## config.mk

```make
export PLATFORM = ihp-sg13g2
export DESIGN_NAME = fpu_ret_collect_flat
export DESIGN_NICKNAME = d
export VERILOG_FILES = /design/src/rtl/fpu_ret_collect_if.sv /design/src/rtl/fpu_ret_collect.sv /design/src/flat_wrapper.sv
export SDC_FILE = /design/constraint.sdc
export NUM_CORES = 1
export LEC_CHECK = 0
export BUFFER_PORTS_ARGS = -buffer_cell sg13g2_buf_2
export CELL_PAD_IN_SITES_DETAIL_PLACEMENT = 1
export CELL_PAD_IN_SITES_GLOBAL_PLACEMENT = 1
export CORE_ASPECT_RATIO = 1.25
export CORE_MARGIN = 20
export CORE_UTILIZATION = 30
export CTS_CLUSTER_SIZE = 7
export DETAILED_ROUTE_END_ITERATION = 16
export GPL_TIMING_DRIVEN = 0
export PLACE_DENSITY_LB_ADDON = 0.12
export SYNTH_ARGS = -nofsm -noshare
export SYNTH_HDL_FRONTEND = slang
export SYNTH_SLANG_ARGS = --single-unit
```

## constraint.sdc

```tcl
create_clock -name clk -period 3.82 [get_ports clk]
set_clock_uncertainty 0.1 [all_clocks]
set_input_delay 0.382 -clock clk [delete_from_list [all_inputs] [get_ports clk]]
set_output_delay 0.382 -clock clk [all_outputs]
set_load 0.01 [all_outputs]
```

## src/rtl/fpu_ret_collect_if.sv

```systemverilog
// Completion bundle between the three FP return ports, the collector and its consumer.
interface fpu_ret_collect_if;
  logic [13:0] u1_ret, u3_ret, u5_ret;
  logic        u1_ret_en, u3_ret_en, u5_ret_en;
  logic [13:0] out_ret;
  logic        out_valid, out_ready, out_trap;

  modport master (
    output u1_ret, u3_ret, u5_ret, u1_ret_en, u3_ret_en, u5_ret_en, out_ready,
    input  out_ret, out_valid, out_trap
  );
  modport slave (
    input  u1_ret, u3_ret, u5_ret, u1_ret_en, u3_ret_en, u5_ret_en, out_ready,
    output out_ret, out_valid, out_trap
  );
endinterface

```

## src/rtl/fpu_ret_collect.sv

```systemverilog
// Collects up to three FP completions per cycle into an in-order FIFO and
// tracks sticky exception flags, overflow and trap status of the head entry.
module fpu_ret_lane #(
  parameter int CW = 4
) (
  input  logic          en,
  input  logic [1:0]    prior,
  input  logic [CW-1:0] room,
  output logic          acc
);
  // A lane fits when the enabled lanes ahead of it have not used up the room.
  assign acc = en && (CW'(prior) < room);
endmodule

module fpu_ret_collect #(
  parameter int DEPTH = 8
) (
  input  logic                    clk,
  input  logic                    rst,
  input  logic [31:0]             fpcsr,
  fpu_ret_collect_if.slave        ret,
  input  logic                    flags_clr,
  output logic [5:0]              flags_sticky,
  output logic [$clog2(DEPTH):0]  free_cnt,
  output logic                    overflow
);
  localparam int PW    = $clog2(DEPTH);
  localparam int CW    = PW + 1;
  localparam int LANES = 3;

  logic [13:0]                 mem [DEPTH];
  logic [PW-1:0]               rd_ptr, wr_ptr;
  logic [CW-1:0]               count, count_next, room, n_acc;
  logic [LANES-1:0][13:0]      lane_word;
  logic [LANES-1:0]            lane_en, lane_acc;
  logic [LANES-1:0][1:0]       lane_pos;
  logic [5:0]                  flag_or;
  logic                        pop, drop;
  logic                        unused_fpcsr;

  assign unused_fpcsr = ^{fpcsr[31:13], fpcsr[6:0]};

  assign lane_word = {ret.u5_ret, ret.u3_ret, ret.u1_ret};
  assign lane_en   = {ret.u5_ret_en, ret.u3_ret_en, ret.u1_ret_en};

  assign ret.out_valid = (count != '0);
  assign ret.out_ret   = ret.out_valid ? mem[rd_ptr] : '0;
  assign ret.out_trap  = ret.out_valid & |(ret.out_ret[5:0] & ~fpcsr[12:7]);

  assign pop  = ret.out_valid & ret.out_ready;
  // A slot freed by this cycle's pop is usable by this cycle's pushes.
  assign room = CW'(DEPTH) - count + CW'(pop);

  always_comb begin
    lane_pos = '0;
    for (int i = 1; i < LANES; i++)
      lane_pos[i] = lane_pos[i-1] + 2'(lane_en[i-1]);
  end

  for (genvar i = 0; i < LANES; i++) begin : g_lane
    fpu_ret_lane #(.CW(CW)) u_lane (
      .en    (lane_en[i]),
      .prior (lane_pos[i]),
      .room  (room),
      .acc   (lane_acc[i])
    );
  end

  always_comb begin
    n_acc   = '0;
    flag_or = '0;
    for (int i = 0; i < LANES; i++) begin
      if (lane_acc[i]) begin
        n_acc   = n_acc + CW'(1);
        flag_or = flag_or | lane_word[i][5:0];
      end
    end
    drop       = |(lane_en & ~lane_acc);
    count_next = count + n_acc - CW'(pop);
  end

  // Accepted lanes are packed contiguously from wr_ptr, so lane_pos is the slot offset.
  always_ff @(posedge clk) begin
    if (!rst) begin
      for (int i = 0; i < LANES; i++)
        if (lane_acc[i]) mem[wr_ptr + PW'(lane_pos[i])] <= lane_word[i];
    end
  end

  always_ff @(posedge clk) begin
    if (rst) begin
      rd_ptr       <= '0;
      wr_ptr       <= '0;
      count        <= '0;
      free_cnt     <= CW'(DEPTH);
      flags_sticky <= '0;
      overflow     <= 1'b0;
    end else begin
      rd_ptr       <= rd_ptr + PW'(pop);
      wr_ptr       <= wr_ptr + n_acc[PW-1:0];
      count        <= count_next;
      free_cnt     <= CW'(DEPTH) - count_next;
      flags_sticky <= (flags_clr ? 6'h00 : flags_sticky) | flag_or;
      overflow     <= overflow | drop;
    end
  end
endmodule

```

## src/flat_wrapper.sv

```systemverilog
// flat-port wrapper written by rule: the top's interface ports become plain ports
module fpu_ret_collect_flat 
#(
  parameter int DEPTH = 8
)
  (clk, rst, fpcsr, flags_clr, flags_sticky, free_cnt, overflow, ret_u1_ret, ret_u3_ret, ret_u5_ret, ret_u1_ret_en, ret_u3_ret_en, ret_u5_ret_en, ret_out_ready, ret_out_ret, ret_out_valid, ret_out_trap);
  fpu_ret_collect_if ret_i ();
  input  logic clk;
  input  logic rst;
  input  logic [31:0] fpcsr;
  input  logic flags_clr;
  output logic [5:0] flags_sticky;
  output logic [$clog2(DEPTH):0] free_cnt;
  output logic overflow;
  input wire logic [$bits(ret_i.u1_ret)-1:0] ret_u1_ret;
  input wire logic [$bits(ret_i.u3_ret)-1:0] ret_u3_ret;
  input wire logic [$bits(ret_i.u5_ret)-1:0] ret_u5_ret;
  input wire logic [$bits(ret_i.u1_ret_en)-1:0] ret_u1_ret_en;
  input wire logic [$bits(ret_i.u3_ret_en)-1:0] ret_u3_ret_en;
  input wire logic [$bits(ret_i.u5_ret_en)-1:0] ret_u5_ret_en;
  input wire logic [$bits(ret_i.out_ready)-1:0] ret_out_ready;
  output wire logic [$bits(ret_i.out_ret)-1:0] ret_out_ret;
  output wire logic [$bits(ret_i.out_valid)-1:0] ret_out_valid;
  output wire logic [$bits(ret_i.out_trap)-1:0] ret_out_trap;
  assign ret_i.u1_ret = ret_u1_ret;
  assign ret_i.u3_ret = ret_u3_ret;
  assign ret_i.u5_ret = ret_u5_ret;
  assign ret_i.u1_ret_en = ret_u1_ret_en;
  assign ret_i.u3_ret_en = ret_u3_ret_en;
  assign ret_i.u5_ret_en = ret_u5_ret_en;
  assign ret_i.out_ready = ret_out_ready;
  assign ret_out_ret = ret_i.out_ret;
  assign ret_out_valid = ret_i.out_valid;
  assign ret_out_trap = ret_i.out_trap;
  fpu_ret_collect #(.DEPTH(DEPTH)) u_core (.clk(clk), .rst(rst), .fpcsr(fpcsr), .ret(ret_i), .flags_clr(flags_clr), .flags_sticky(flags_sticky), .free_cnt(free_cnt), .overflow(overflow));
endmodule
```

# [Yosys cells after proc, flatten, opt, wreduce, memory -nomap -nowiden]
# Memory sizes are Yosys's and may differ from the RTL's. A register that Yosys moved wholly into a read port is not among the register bits.
# Index checks and enable logic that the tools add are counted.
[classes] add_sub_neg=12 n_lt_le_gt_ge=3 n_mux=18 bitwise=10 n_reduce_logical=6
[op_table] cell="$mux W6" n=4
[op_table] cell="$or A6 B6 Y6" n=3
[op_table] cell="$mux W14" n=1
[op_table] cell="$mux W1" n=10
[op_table] cell="$mux W4" n=2
[op_table] cell="$sub A4 B4 Y4 const A" n=2
[op_table] cell="$add A3 B1 Y3" n=2
[op_table] cell="$and A6 B6 Y6" n=1
[op_table] cell="$not A6 Y6" n=1
[op_table] cell="$reduce_or A6 Y1" n=1
[op_table] cell="$add A4 B1 Y4" n=1
[op_table] cell="$add A4 B1 Y4 const B" n=1
[op_table] cell="$add A4 B4 Y4" n=1
[op_table] cell="$lt A1 B4 Y1" n=1
[op_table] cell="$lt A1 B4 Y1 const A" n=1
[op_table] cell="$lt A2 B4 Y1" n=1
[op_table] cell="$reduce_bool A4 Y1" n=1
[op_table] cell="$sub A4 B1 Y4" n=1
[op_table] cell="$add A3 B2 Y3" n=1
[op_table] cell="$add A3 B3 Y3" n=1
[op_table] cell="$and A3 B3 Y3" n=1
[op_table] cell="$logic_and A1 B1 Y1" n=3
[op_table] cell="$mux W3" n=1
[op_table] cell="$not A3 Y3" n=1
[op_table] cell="other kinds (5)" n=6
[totals] ff_bits=21 ramBits=112 in_bits=81 n_memories=1
[memory_table] memory="u_core.mem" words=8 width=14 read_ports=1 rd_clocked_by_memory_dff=1 wr=3 line_no="fpu_ret_collect.sv:31" source="logic [13:0] mem [DEPTH];"

# [Depth between registers and ports, before layout]
# Gate-level depths: netlist of run 1.
[depth] ltp_word=13 ltp_mapped=16 mapped_depth_nobuf=11

# [By module]
# Synthesis of run 1 repeated with hierarchy kept, for this count alone.
[hier_totals] hier_cells=986 hier_area_um2=17765.9
[modules_own_cells] module="fpu_ret_collect" instances=1 cells_each=968 area_each_um2=17564.5 seq_area_each_um2=6466.5
[modules_own_cells] module="fpu_ret_lane" instances=3 cells_each=6 area_each_um2=67.1 seq_area_each_um2=0.0

# [Worst setup path after synthesis of run 1]
# OpenSTA, ideal clock, no wires.
[synth_path] kind="in2reg" startpoint="in ret_out_ready" endpoint="mem u_core.mem[2][3]" setup_ns=0.122 arrival_ns=1.999 slack_ns=1.600 stages=13 path_cell_list="buf_2 nor2b_2 xnor2_1 a21o_1 buf_4 a21oi_2 buf_8 nand2_1 buf_2 nor3_1 buf_2 mux2_1 mux2_1"
[synth_rtl] element="start: declaration" line_no="flat_wrapper.sv:21" source="input wire logic [$bits(ret_i.out_ready)-1:0] ret_out_ready;"
[synth_rtl] element="end: declaration" line_no="fpu_ret_collect.sv:31"

==> results of run 1 <==
[area by class of cell]
type | instances | area (um^2) | share of cell area (%)
Timing Repair Buffer | 124 | 967 | 4.74
Inverter | 17 | 98.0 | 0.480
Clock inverter | 4 | 21.8 | 0.107
Sequential cell | 132 | 6470 | 31.7
Clock buffer | 49 | 1500 | 7.37
Tie cell | 132 | 958 | 4.70
Buffer | 132 | 1070 | 5.22
Multi-Input combinational cell | 775 | 9320 | 45.7
[tightest hold or removal path: stages]
cell	delay [ns]
buf_2	0.07
nand3_1	0.04
a21oi_1	0.06
[worst min-delay path by stage]
stage	from	endpoint	slack, ns	cells after the start
2_1_floorplan	u_core.mem[1][10]	u_core.mem[1][10]	0.16	2
3_3_place_gp	u_core.mem[7][12]	u_core.mem[7][12]	0.17	2
3_5_place_dp	u_core.mem[7][8]	u_core.mem[7][8]	0.18	2
4_1_cts	ret_u5_ret_en	u_core.overflow	0.1	3
5_1_grt	ret_u5_ret_en	u_core.overflow	0.1	3
6_report	ret_u5_ret_en	u_core.overflow	0.12	3
[power groups by stage]
stage | logic, mW | registers, mW | clock network, mW
2_1_floorplan | 1.45 | 2.87 | 0
3_3_place_gp | 2.10 | 2.96 | 0
3_5_place_dp | 2.20 | 2.97 | 0
4_1_cts | 2.22 | 2.95 | 1.81
5_1_grt | 2.41 | 3.00 | 1.88
6_report | 2.21 | 2.95 | 1.80
[metrics by stage]
stage	cell area [um^2]	setup slack (ns)	hold WS (ns)	total power, mW	utilization (%)
2_1_floorplan	17900	1.60	0.162	4.32	-
3_3_place_gp	18200	0.903	0.173	5.05	33.0
3_5_place_dp	18900	0.285	0.178	5.17	34.1
4_1_cts	20400	0.329	0.0985	6.98	36.9
5_1_grt	20400	0.114	0.0991	7.29	36.9
6_report	20400	0.403	0.123	6.95	36.9
[state kept, by name, summed over array words and instances, names as in the netlist]
signal,cells
u_core.free_cnt,3
u_core.count,4
u_core.mem,112
u_core.overflow,1
u_core.flags_sticky,6
u_core.rd_ptr,3
u_core.wr_ptr,3
[metal layers]
layer,global-route usage [%],vias to the layer above,part of all wire [%]
Metal5,0,-,0.12
Metal3,15.6,190,44
Metal2,24.6,4168,53
Metal1,-,4273,-
Metal4,0.124,4,2.5
[placed cells by master (no fill, tap or decap), drive strengths merged]
cell      n
buf     305
mux2    162
o21ai   141
dfrbpq  132
tiehi   132
nand2   110
a21oi    84
nand2b   78
nor2b    48
nor2     35
mux4     28
inv      21
xnor2    12
a22oi    11
a221oi   11
nor3     10
nand3     9
and2      9
nand4     7
xor2      6
or2       3
a21o      3
or3       3
nor4      2
nand3b    1
or4       1
and4      1
[cells by family (layout without fill, tap and decap cells)]
| group | after synthesis | after routing |
|---|---|---|
| flops | 132 | 132 |
| other cells | 1 | 132 |
| buf+inv | 149 | 326 |
| mux | 190 | 190 |
| compound gates | 250 | 250 |
| simple gates | 317 | 317 |
| xor+xnor | 18 | 18 |
==> out/summary.md, run 1 <==
Dividing total power by cell area gives a power density of 341 mW/mm^2. The number of cells on the worst reg-to-reg path is 16. Dividing the detail-routed wire length by the instance count gives 42.2 um. At the end of the flow, the number of nets in the layout was 1444. The logs give 0.0170 mm^2 for the total standard cell area after synthesis and 293 MHz for the achievable frequency.

Via count of the first global-routing pass: 8989. The data arrival time at the worst-slack endpoint was 3.57 ns; the number of buffers on the longest clock path was 3. Counting I/O delays and the setup requirement, the final critical path takes 3.42 ns. The run gives 0 as the number of setup violations in the final report. In this run the worst setup path terminates at u_core.mem[2][11].

Tracing the worst setup path back leads to its startpoint at u_core.count[0]. Share of the synthesized area in the top cell type: 38.1%. TritonCTS built the clock tree. The startpoint of the most critical register-to-register path was u_core.count[0]. The die covers 0.0772 mm^2.

In the synthesized netlist, the cells that appear most often are 162 x mux2_1, 141 x o21ai_1, 132 x dfrbpq_1. In this run the worst path has a maximum fanout of 8. The most used flip-flop cell after synthesis is dfrbpq_1.

The tools report the Metal2 routed wirelength after detailed routing as 30.5 mm. The worst reg-to-reg setup slack was 0.40 ns; the post-detailed-route via-to-cell ratio was 6.33. In the detailed route, the total length drawn on Metal3 is 25.5 mm. The initial core utilization was 30.6%; the final worst-path cycle share was 89.5%. Synthesis instantiated 36 different standard cells from the library. The setup path with the least slack is of type reg2reg. The run finished, with violations left. In this run, CTS created clock tree buffers numbering 49. Number of standard cells in the final layout excluding fillers: 1365. The logs give 0 for the count of hold buffers inserted by post-cts repair and 0 ns for the aggregate negative setup slack. The library cell contributing the largest single delay on the critical path was nor3_1. The count of unresolved DRC violations after routing was 0; the worst slew margin relative to its limit was 70.0%. The worst reg2reg path endpoint was u_core.mem[2][11]. Of the cells placed in the final design, the portion with a size suffix greater than 1 is 8.86%. The delay contributed by the slowest stage of the critical path came out at 0.61 ns. For the worst-skew pair, the clock arrives at the later sink with an insertion delay of 0.37 ns.

The CTS sink count is 132. The die is 253 um wide. The max-fanout violation count is 1.

The clock network accounts for 25.8% of the total power. The flip-flop and latch count after synthesis is 132, and the overall routing resource usage is 9.84%. The tools report the warning count from the yosys run as 1. The kind of path behind the tightest hold check was in2reg.

For the well tap count, the log shows 0. For the reported max-cap violation count, the log shows 0. Root cell of the clock tree: buf_8.

For the DRC violation total after the first TritonRoute iteration, the log shows 479. The detail route stage leaves a number of antenna-violating nets equal to 0. For the pin with the worst max-slew slack, the measured transition is 0.753 ns. Buffers placed on the I/O ports in this run total 37. In this run the standard cell core region covers 0.0553 mm^2.

Summed over all cells, the static leakage comes to 2180 nW. The run gives 0 as the number of inserted diodes. The overall die height works out to 306 um.

Entering global routing, the biggest net connects 17 pins. The count of final hold-check violations is 0, and the wire length of the first global-routing pass is 80.3 mm. For this design the total switching power over the nets is 1.99 mW.

Before antenna repair, the detailed router went through 5 iterations. The logs give 0 for the initial antenna violation count and 45.1 mm for the estimated wirelength of the detail-placed design. The average cell area after synthesis is 16.0 um^2, and the total congestion overflow is 0.

The share of total power in combinational logic came out at 31.8%. The post-cts gate resize count is 0, and the number of max-slew violations in the final report is 0. Of the total synthesized cell area, the portion taken by XOR and XNOR cells is 1.54%. The required time of the worst setup path was 3.97 ns; the signed area change from the synthesized netlist to the final layout was 20.3%. Grouping stages by cell kind, the critical path spends the most delay in buffers and inverters. The synthesized design spends more area on one cell type than any other, namely dfrbpq_1. The tools report the number of placement rows as 69.

The critical path crosses 16 cells after its start point. After clock tree synthesis, the clock-pin slew on the worst setup and hold paths is 0.03 ns. The largest family of logic cells by synthesized area is multiplexers.

Wire segments on Metal4 add up to 1.47 mm in the final route. STA classifies the critical path startpoint as a flop. Net switching is 28.6% of the power. Sequential cells were found to cover 38.1% of the synthesized design area.

In this run, flip-flops and latches consume 42.4% of the power. The signal on the critical path passes through buf_8 > buf_1 > nor2b_2 > xnor2_1 > a21o_1 > buf_4 > a21oi_2 > buf_8 > buf_1 > nand2_1 > buf_2 > nor3_1 > buf_2 > buf_1 > mux2_1 > mux2_1. Of the post-synthesis cell area, the part taken by muxes is 23.6%. Once the clock tree was built, the setup fixing pass inserted 0 buffers. Setup repair after global routing left no endpoint under its margin. The worst supply voltage drop on vdd is 10500 uV, and the compound-cell area share of the yosys netlist is 14.0%. The critical path contains buffers and inverters numbering 8 combined. The run gives 5 as the number of H-tree branching levels. The routed design has 57.6 mm of wire. In this run the count of I/O pins placed on the die edge is 108. The number of fill cells is 3922. The total instance count after detailed placement is 1312.

After Yosys synthesis, and, or, nand and nor cells account for 15.8% of the synthesized area. The final reports fail on max-fanout violations. The worst setup path is captured at a flop. Internal power comes to 4.97 mW. By instance count, the leading cell after synthesis is mux2_1. Cell with the most instances on the worst path: buf_1.

The congestion estimate from routability-driven global placement came to 0.537. In the synthesized netlist, the number of instances is 1057. Detailed routing inserted a total of 8635 vias. After synthesis, the cell types taking the most area are dfrbpq_1 38%, mux2_1 17%, o21ai_1 7.5%, mux4_1 6.3%, nand2_1 4.7%.
Note: power is estimated with default switching activity, not from simulation.
==> run 2: changes to the inputs <==
--- a/config.mk
+++ b/config.mk
@@ -13,8 +13,8 @@
 export CORE_UTILIZATION = 30
 export CTS_CLUSTER_SIZE = 7
 export DETAILED_ROUTE_END_ITERATION = 16
-export GPL_TIMING_DRIVEN = 0
 export PLACE_DENSITY_LB_ADDON = 0.12
 export SYNTH_ARGS = -nofsm -noshare
 export SYNTH_HDL_FRONTEND = slang
+export SYNTH_HIERARCHICAL = 1
 export SYNTH_SLANG_ARGS = --single-unit
==> run 2 against run 1 <==
Against the previous run: the flow still finishes with violations (max-fanout violations); fmax is 11% higher; cell count down 9.2%; non-clock buffer count shrank 67; flip-flop and latch count did not move; count of clock-buffer cells in the layout unchanged; die area grew 4.1%; worst hold slack got worse by 0.028 ns.
==> out/summary.md, run 2 <==
In the post-synthesis netlist, the cell with the most instances is mux2_1. The slew of the pin with the lowest slew margin came out at 0.556 ns (-0.198 ns). The worst reg-to-reg setup slack was 0.74 ns (+0.33 ns). The overall die height works out to 312 um (+2.1%). The tools report the kind of end point of the critical path as a flop. The flip-flop and latch count after synthesis is 132 (unchanged). The flip-flop count of the largest register after layout was 112 (unchanged).

The number of buffers created by CTS was 49 (unchanged). Clock tree synthesis selected as its root buffer the cell buf_8. The run gives 0 (unchanged) as the number of setup violations in the final report. Wire length on Metal4: 739 um (-50%).

The number of top-level pins was 108 (unchanged). The worst register-to-register path begins at u_core/count[1]. The data arrival time at the worst-slack endpoint came out at 3.24 ns (-0.33 ns). The core area was 0.0584 mm^2 (+5.5%); the number of cells on the worst reg-to-reg path was 13 (-3). For the share of total power in the clock network, the log shows 24.7% (-1.1 points). Number of routed nets with antenna violations: 0 (unchanged).

The share of the core filled with cells is 35.2% (-1.7 points). The biggest area consumer among synthesized cells is dfrbpq_1. The count of unresolved DRC violations after routing is 0 (unchanged). Routability congestion estimate: 0.508 (-5.3%). Wire length on Metal3: 20.6 mm (-19%).

The share of total power in combinational logic came out at 34.2% (+2.4 points). The average cell area after synthesis was 18.0 um^2 (+12%); the signed area change from the synthesized netlist to the final layout was 15.5%. The tools report the distinct cell type count of the synthesized netlist as 42 (+17%). The number of buffers on the longest clock path was 3 (unchanged). The path class of the tightest hold or removal check is in2reg. The required time of the worst setup path was 3.98 ns (about the same). The run gives 69.7 mm (-13%) as the wire length of the first global-routing pass. The final worst-path cycle share is 80.7% (-8.7 points), and the internal power contribution is 5.25 mW (+5.7%). Warning count from the yosys run: 7 (+6). By area the synthesized netlist is led by dfrbpq_1 36%, mux2_1 26%, mux4_1 6.0%, a21oi_1 3.2%, buf_1 2.5%. The total congestion overflow was 0 (unchanged). Reported max-cap violation count: 0 (unchanged). STA classifies the critical path startpoint as a flop. The logs give 0.0178 mm^2 (+4.8%) for the total standard cell area after synthesis and 0.0804 mm^2 (+4.1%) for the area of the die. The number of inserted diodes was 0 (unchanged). The worst reg2reg path endpoint was u_core/mem[7][13]. The number of placement rows was 71 (+2.9%).

The most frequent standard cell in the layout excluding fill and tap cells was mux2_1. The via count of the first global-routing pass was 8443 (-6.1%). The post-CTS clock slew at the launch and capture registers of the worst setup and hold paths came out at 0.03 ns (about the same). TritonCTS built the clock tree. The maximum net fanout on the critical path came out at 8 (unchanged). By count the netlist is led by 251 x mux2_1, 132 x dfrbpq_1, 62 x a21oi_1, 62 x buf_1, 61 x nand2_1.

The number of search-and-repair iterations in the first detailed-routing pass is 4 (-1). The initial antenna violation count is 0 (unchanged). The total power was 7.30 mW (+5.0%). The net switching fraction of the power came out at 28.1% (-0.49 points). For the number of setup buffers added after CTS, the log shows 0 (unchanged). Clock latency on the worst-skew pair: 0.38 ns (about the same). The count of final hold-check violations is 0 (unchanged), and the post-detailed-route via-to-cell ratio is 6.22 (-1.6%).

In this run the most critical hold path is launched from rst. Setup repair after global routing left no endpoint under its margin. The power density over cell area came out at 356 mW/mm^2 (+4.3%). The largest net degree at the start of global routing came out at 17 (unchanged). The number of fill cells was 4068 (+3.7%).

The per-cell routed wire length works out to 39.1 um (-7.2%). The flow ran to the end, but the final reports show violations. The tools report the cell count after synthesis as 986 (-6.7%). Achievable frequency: 324 MHz (+11%). The most used flip-flop cell after synthesis is dfrbpq_1. Fraction of final layout cells sized beyond drive strength 1: 13.7% (+4.8 points). The tools report the overall routing resource usage as 8.01% (-1.8 points). The quantity of I/O buffers inserted on ports came out at 81 (+120%). The worst setup path category is reg2reg. The top cell types in the final layout, fill and taps aside, are 251 x mux2_1, 132 x dfrbpq_1, 132 x tiehi, 95 x buf_1, 91 x buf_2. The path with the worst hold slack has its endpoint at u_core/flags_sticky[2]. The horizontal die dimension was 258 um (+2.0%).

The cell depth of the worst hold path was 2 (-1). The tools report the launch point of the worst path as u_core/count[1]. The switching component of the power is 2.05 mW (+3.2%), and the cell leakage power is 2390 nW (+9.5%). The vias after detailed routing was 7718 (-11%). The portion of the post-synthesis area used by sequential elements came out at 36.4% (-1.7 points).

The number of nets in the layout is 1319 (-8.7%), and the final critical path time including I/O delays and setup is 3.08 ns (-0.334 ns). The run gives 27.2 mm (-11%) as the Metal2 routed wirelength after detailed routing. The final reports fail on max-fanout violations.

The run gives 1 (unchanged) as the max-fanout violation count. For the aggregate negative setup slack, the log shows 0 ns (unchanged). The well tap count is 0 (unchanged).

The tools report the number of H-tree branching levels as 5 (unchanged). The run gives 0 (unchanged) as the post-cts gate resize count. The routed wire length was 48.5 mm (-16%); the number of max-slew violations in the final report was 0 (unchanged). The initial core utilization is 30.4% (-0.19 points), and the estimated wirelength of the detail-placed design is 37.0 mm (-18%). The CTS sink count is 132 (unchanged), and the share of total power in sequential cells is 41.1% (-1.3 points). DRC violation total after the first TritonRoute iteration: 326 (-32%). The tools report the count of hold buffers inserted by post-cts repair as 0 (unchanged). Worst supply voltage drop on vdd: 5270 uV (-50%). The worst slew margin relative to its limit is 77.8% (+7.9 points). The share of the synthesized area in the top cell type works out to 36.4% (-1.7 points).
-- run 2: cell count changes after synthesis, moves of 11 or more --
| cell | previous run | this run |
|---|---|---|
| o21ai_1 | 141 | 36 |
| and2_1 | 9 | 20 |
| nand2b_1 | 78 | 22 |
| nor2_1 | 35 | 46 |
| a21oi_1 | 82 | 62 |
| buf_4 | 5 | 18 |
| mux2_1 | 162 | 251 |
| buf_1 | 104 | 62 |
| nor2b_1 | 47 | 19 |
| nand2_1 | 109 | 61 |
| a21o_1 | 3 | 33 |
-- run 2: through the flow --
stage               cell area (um^2)  hold slack, ns  setup WS (ns)  cells
floorplan                      18700           0.177           1.52   1121
global placement               19000           0.198          0.661   1187
detailed placement             19000           0.196          0.650   1187
CTS                            20500          0.0723          0.665   1240
global route                   20500          0.0702          0.433   1240
finish                         20500          0.0953          0.737   1240
-- run 2: layout make-up --
class,count,area (um^2),area share [%]
clock buffer,49,1500,7.33
clock inverter,4,21.8,0.106
inverter,22,129,0.628
multi-input combinational,707,9840,48.0
sequential,132,6470,31.5
tie,137,994,4.84
timing repair buffer,189,1570,7.64
-- run 2: metal layers --
layer   share of wire [%]  global-route usage (%)
Metal5                  0                       0
Metal4                1.5                       0
Metal3                 42                    12.4
Metal2                 56                    20.4
-- run 2: worst max path at each step --
stage                              endpoint  slack [ns]  cells past startpoint
final                     u_core/mem[7][13]        0.74                     13
after global placement     u_core/mem[7][1]        0.66                     11
after floorplan            u_core/mem[3][4]        1.52                     17
after detailed placement   u_core/mem[7][1]        0.65                     11
after CTS                  u_core/mem[7][3]        0.67                     13
after global routing      u_core/mem[7][13]        0.43                     13
-- run 2: worst max-delay path, cell delays in order (launching register included) --
cell and delay [ns]:
dfrbpq_1 0.26, nor3_2 0.07, and2_1 0.11, inv_4 0.05, nand2_1 0.25, xnor2_1 0.20
nor2b_2 0.12, nand3_1 0.05, nand4_1 0.46, nand2_1 0.30, or2_1 0.16, or2_1 0.24
buf_1 0.35, mux2_1 0.23
-- run 2: kinds of logic after synthesis --
| group | synth area share (%) |
|---|---|
| muxes | 31.6 |
| DFF | 36.4 |
| and+or+nand+nor | 12.2 |
| xor gates and xnor gates | 1.80 |
| buffers and inverters | 8.11 |
| other | 0.0817 |
| AOI/OAI and AO/OA | 9.77 |
-- run 2: power groups by stage --
| stage | clock network [mW] | logic [mW] | registers, mW |
|---|---|---|---|
| detailed placement | 0 | 2.52 | 3.02 |
| CTS | 1.83 | 2.54 | 3.01 |
| global route | 1.90 | 2.75 | 3.06 |
| floorplan | 0 | 1.93 | 2.90 |
| finish | 1.80 | 2.50 | 3.00 |
| global placement | 0 | 2.51 | 3.02 |
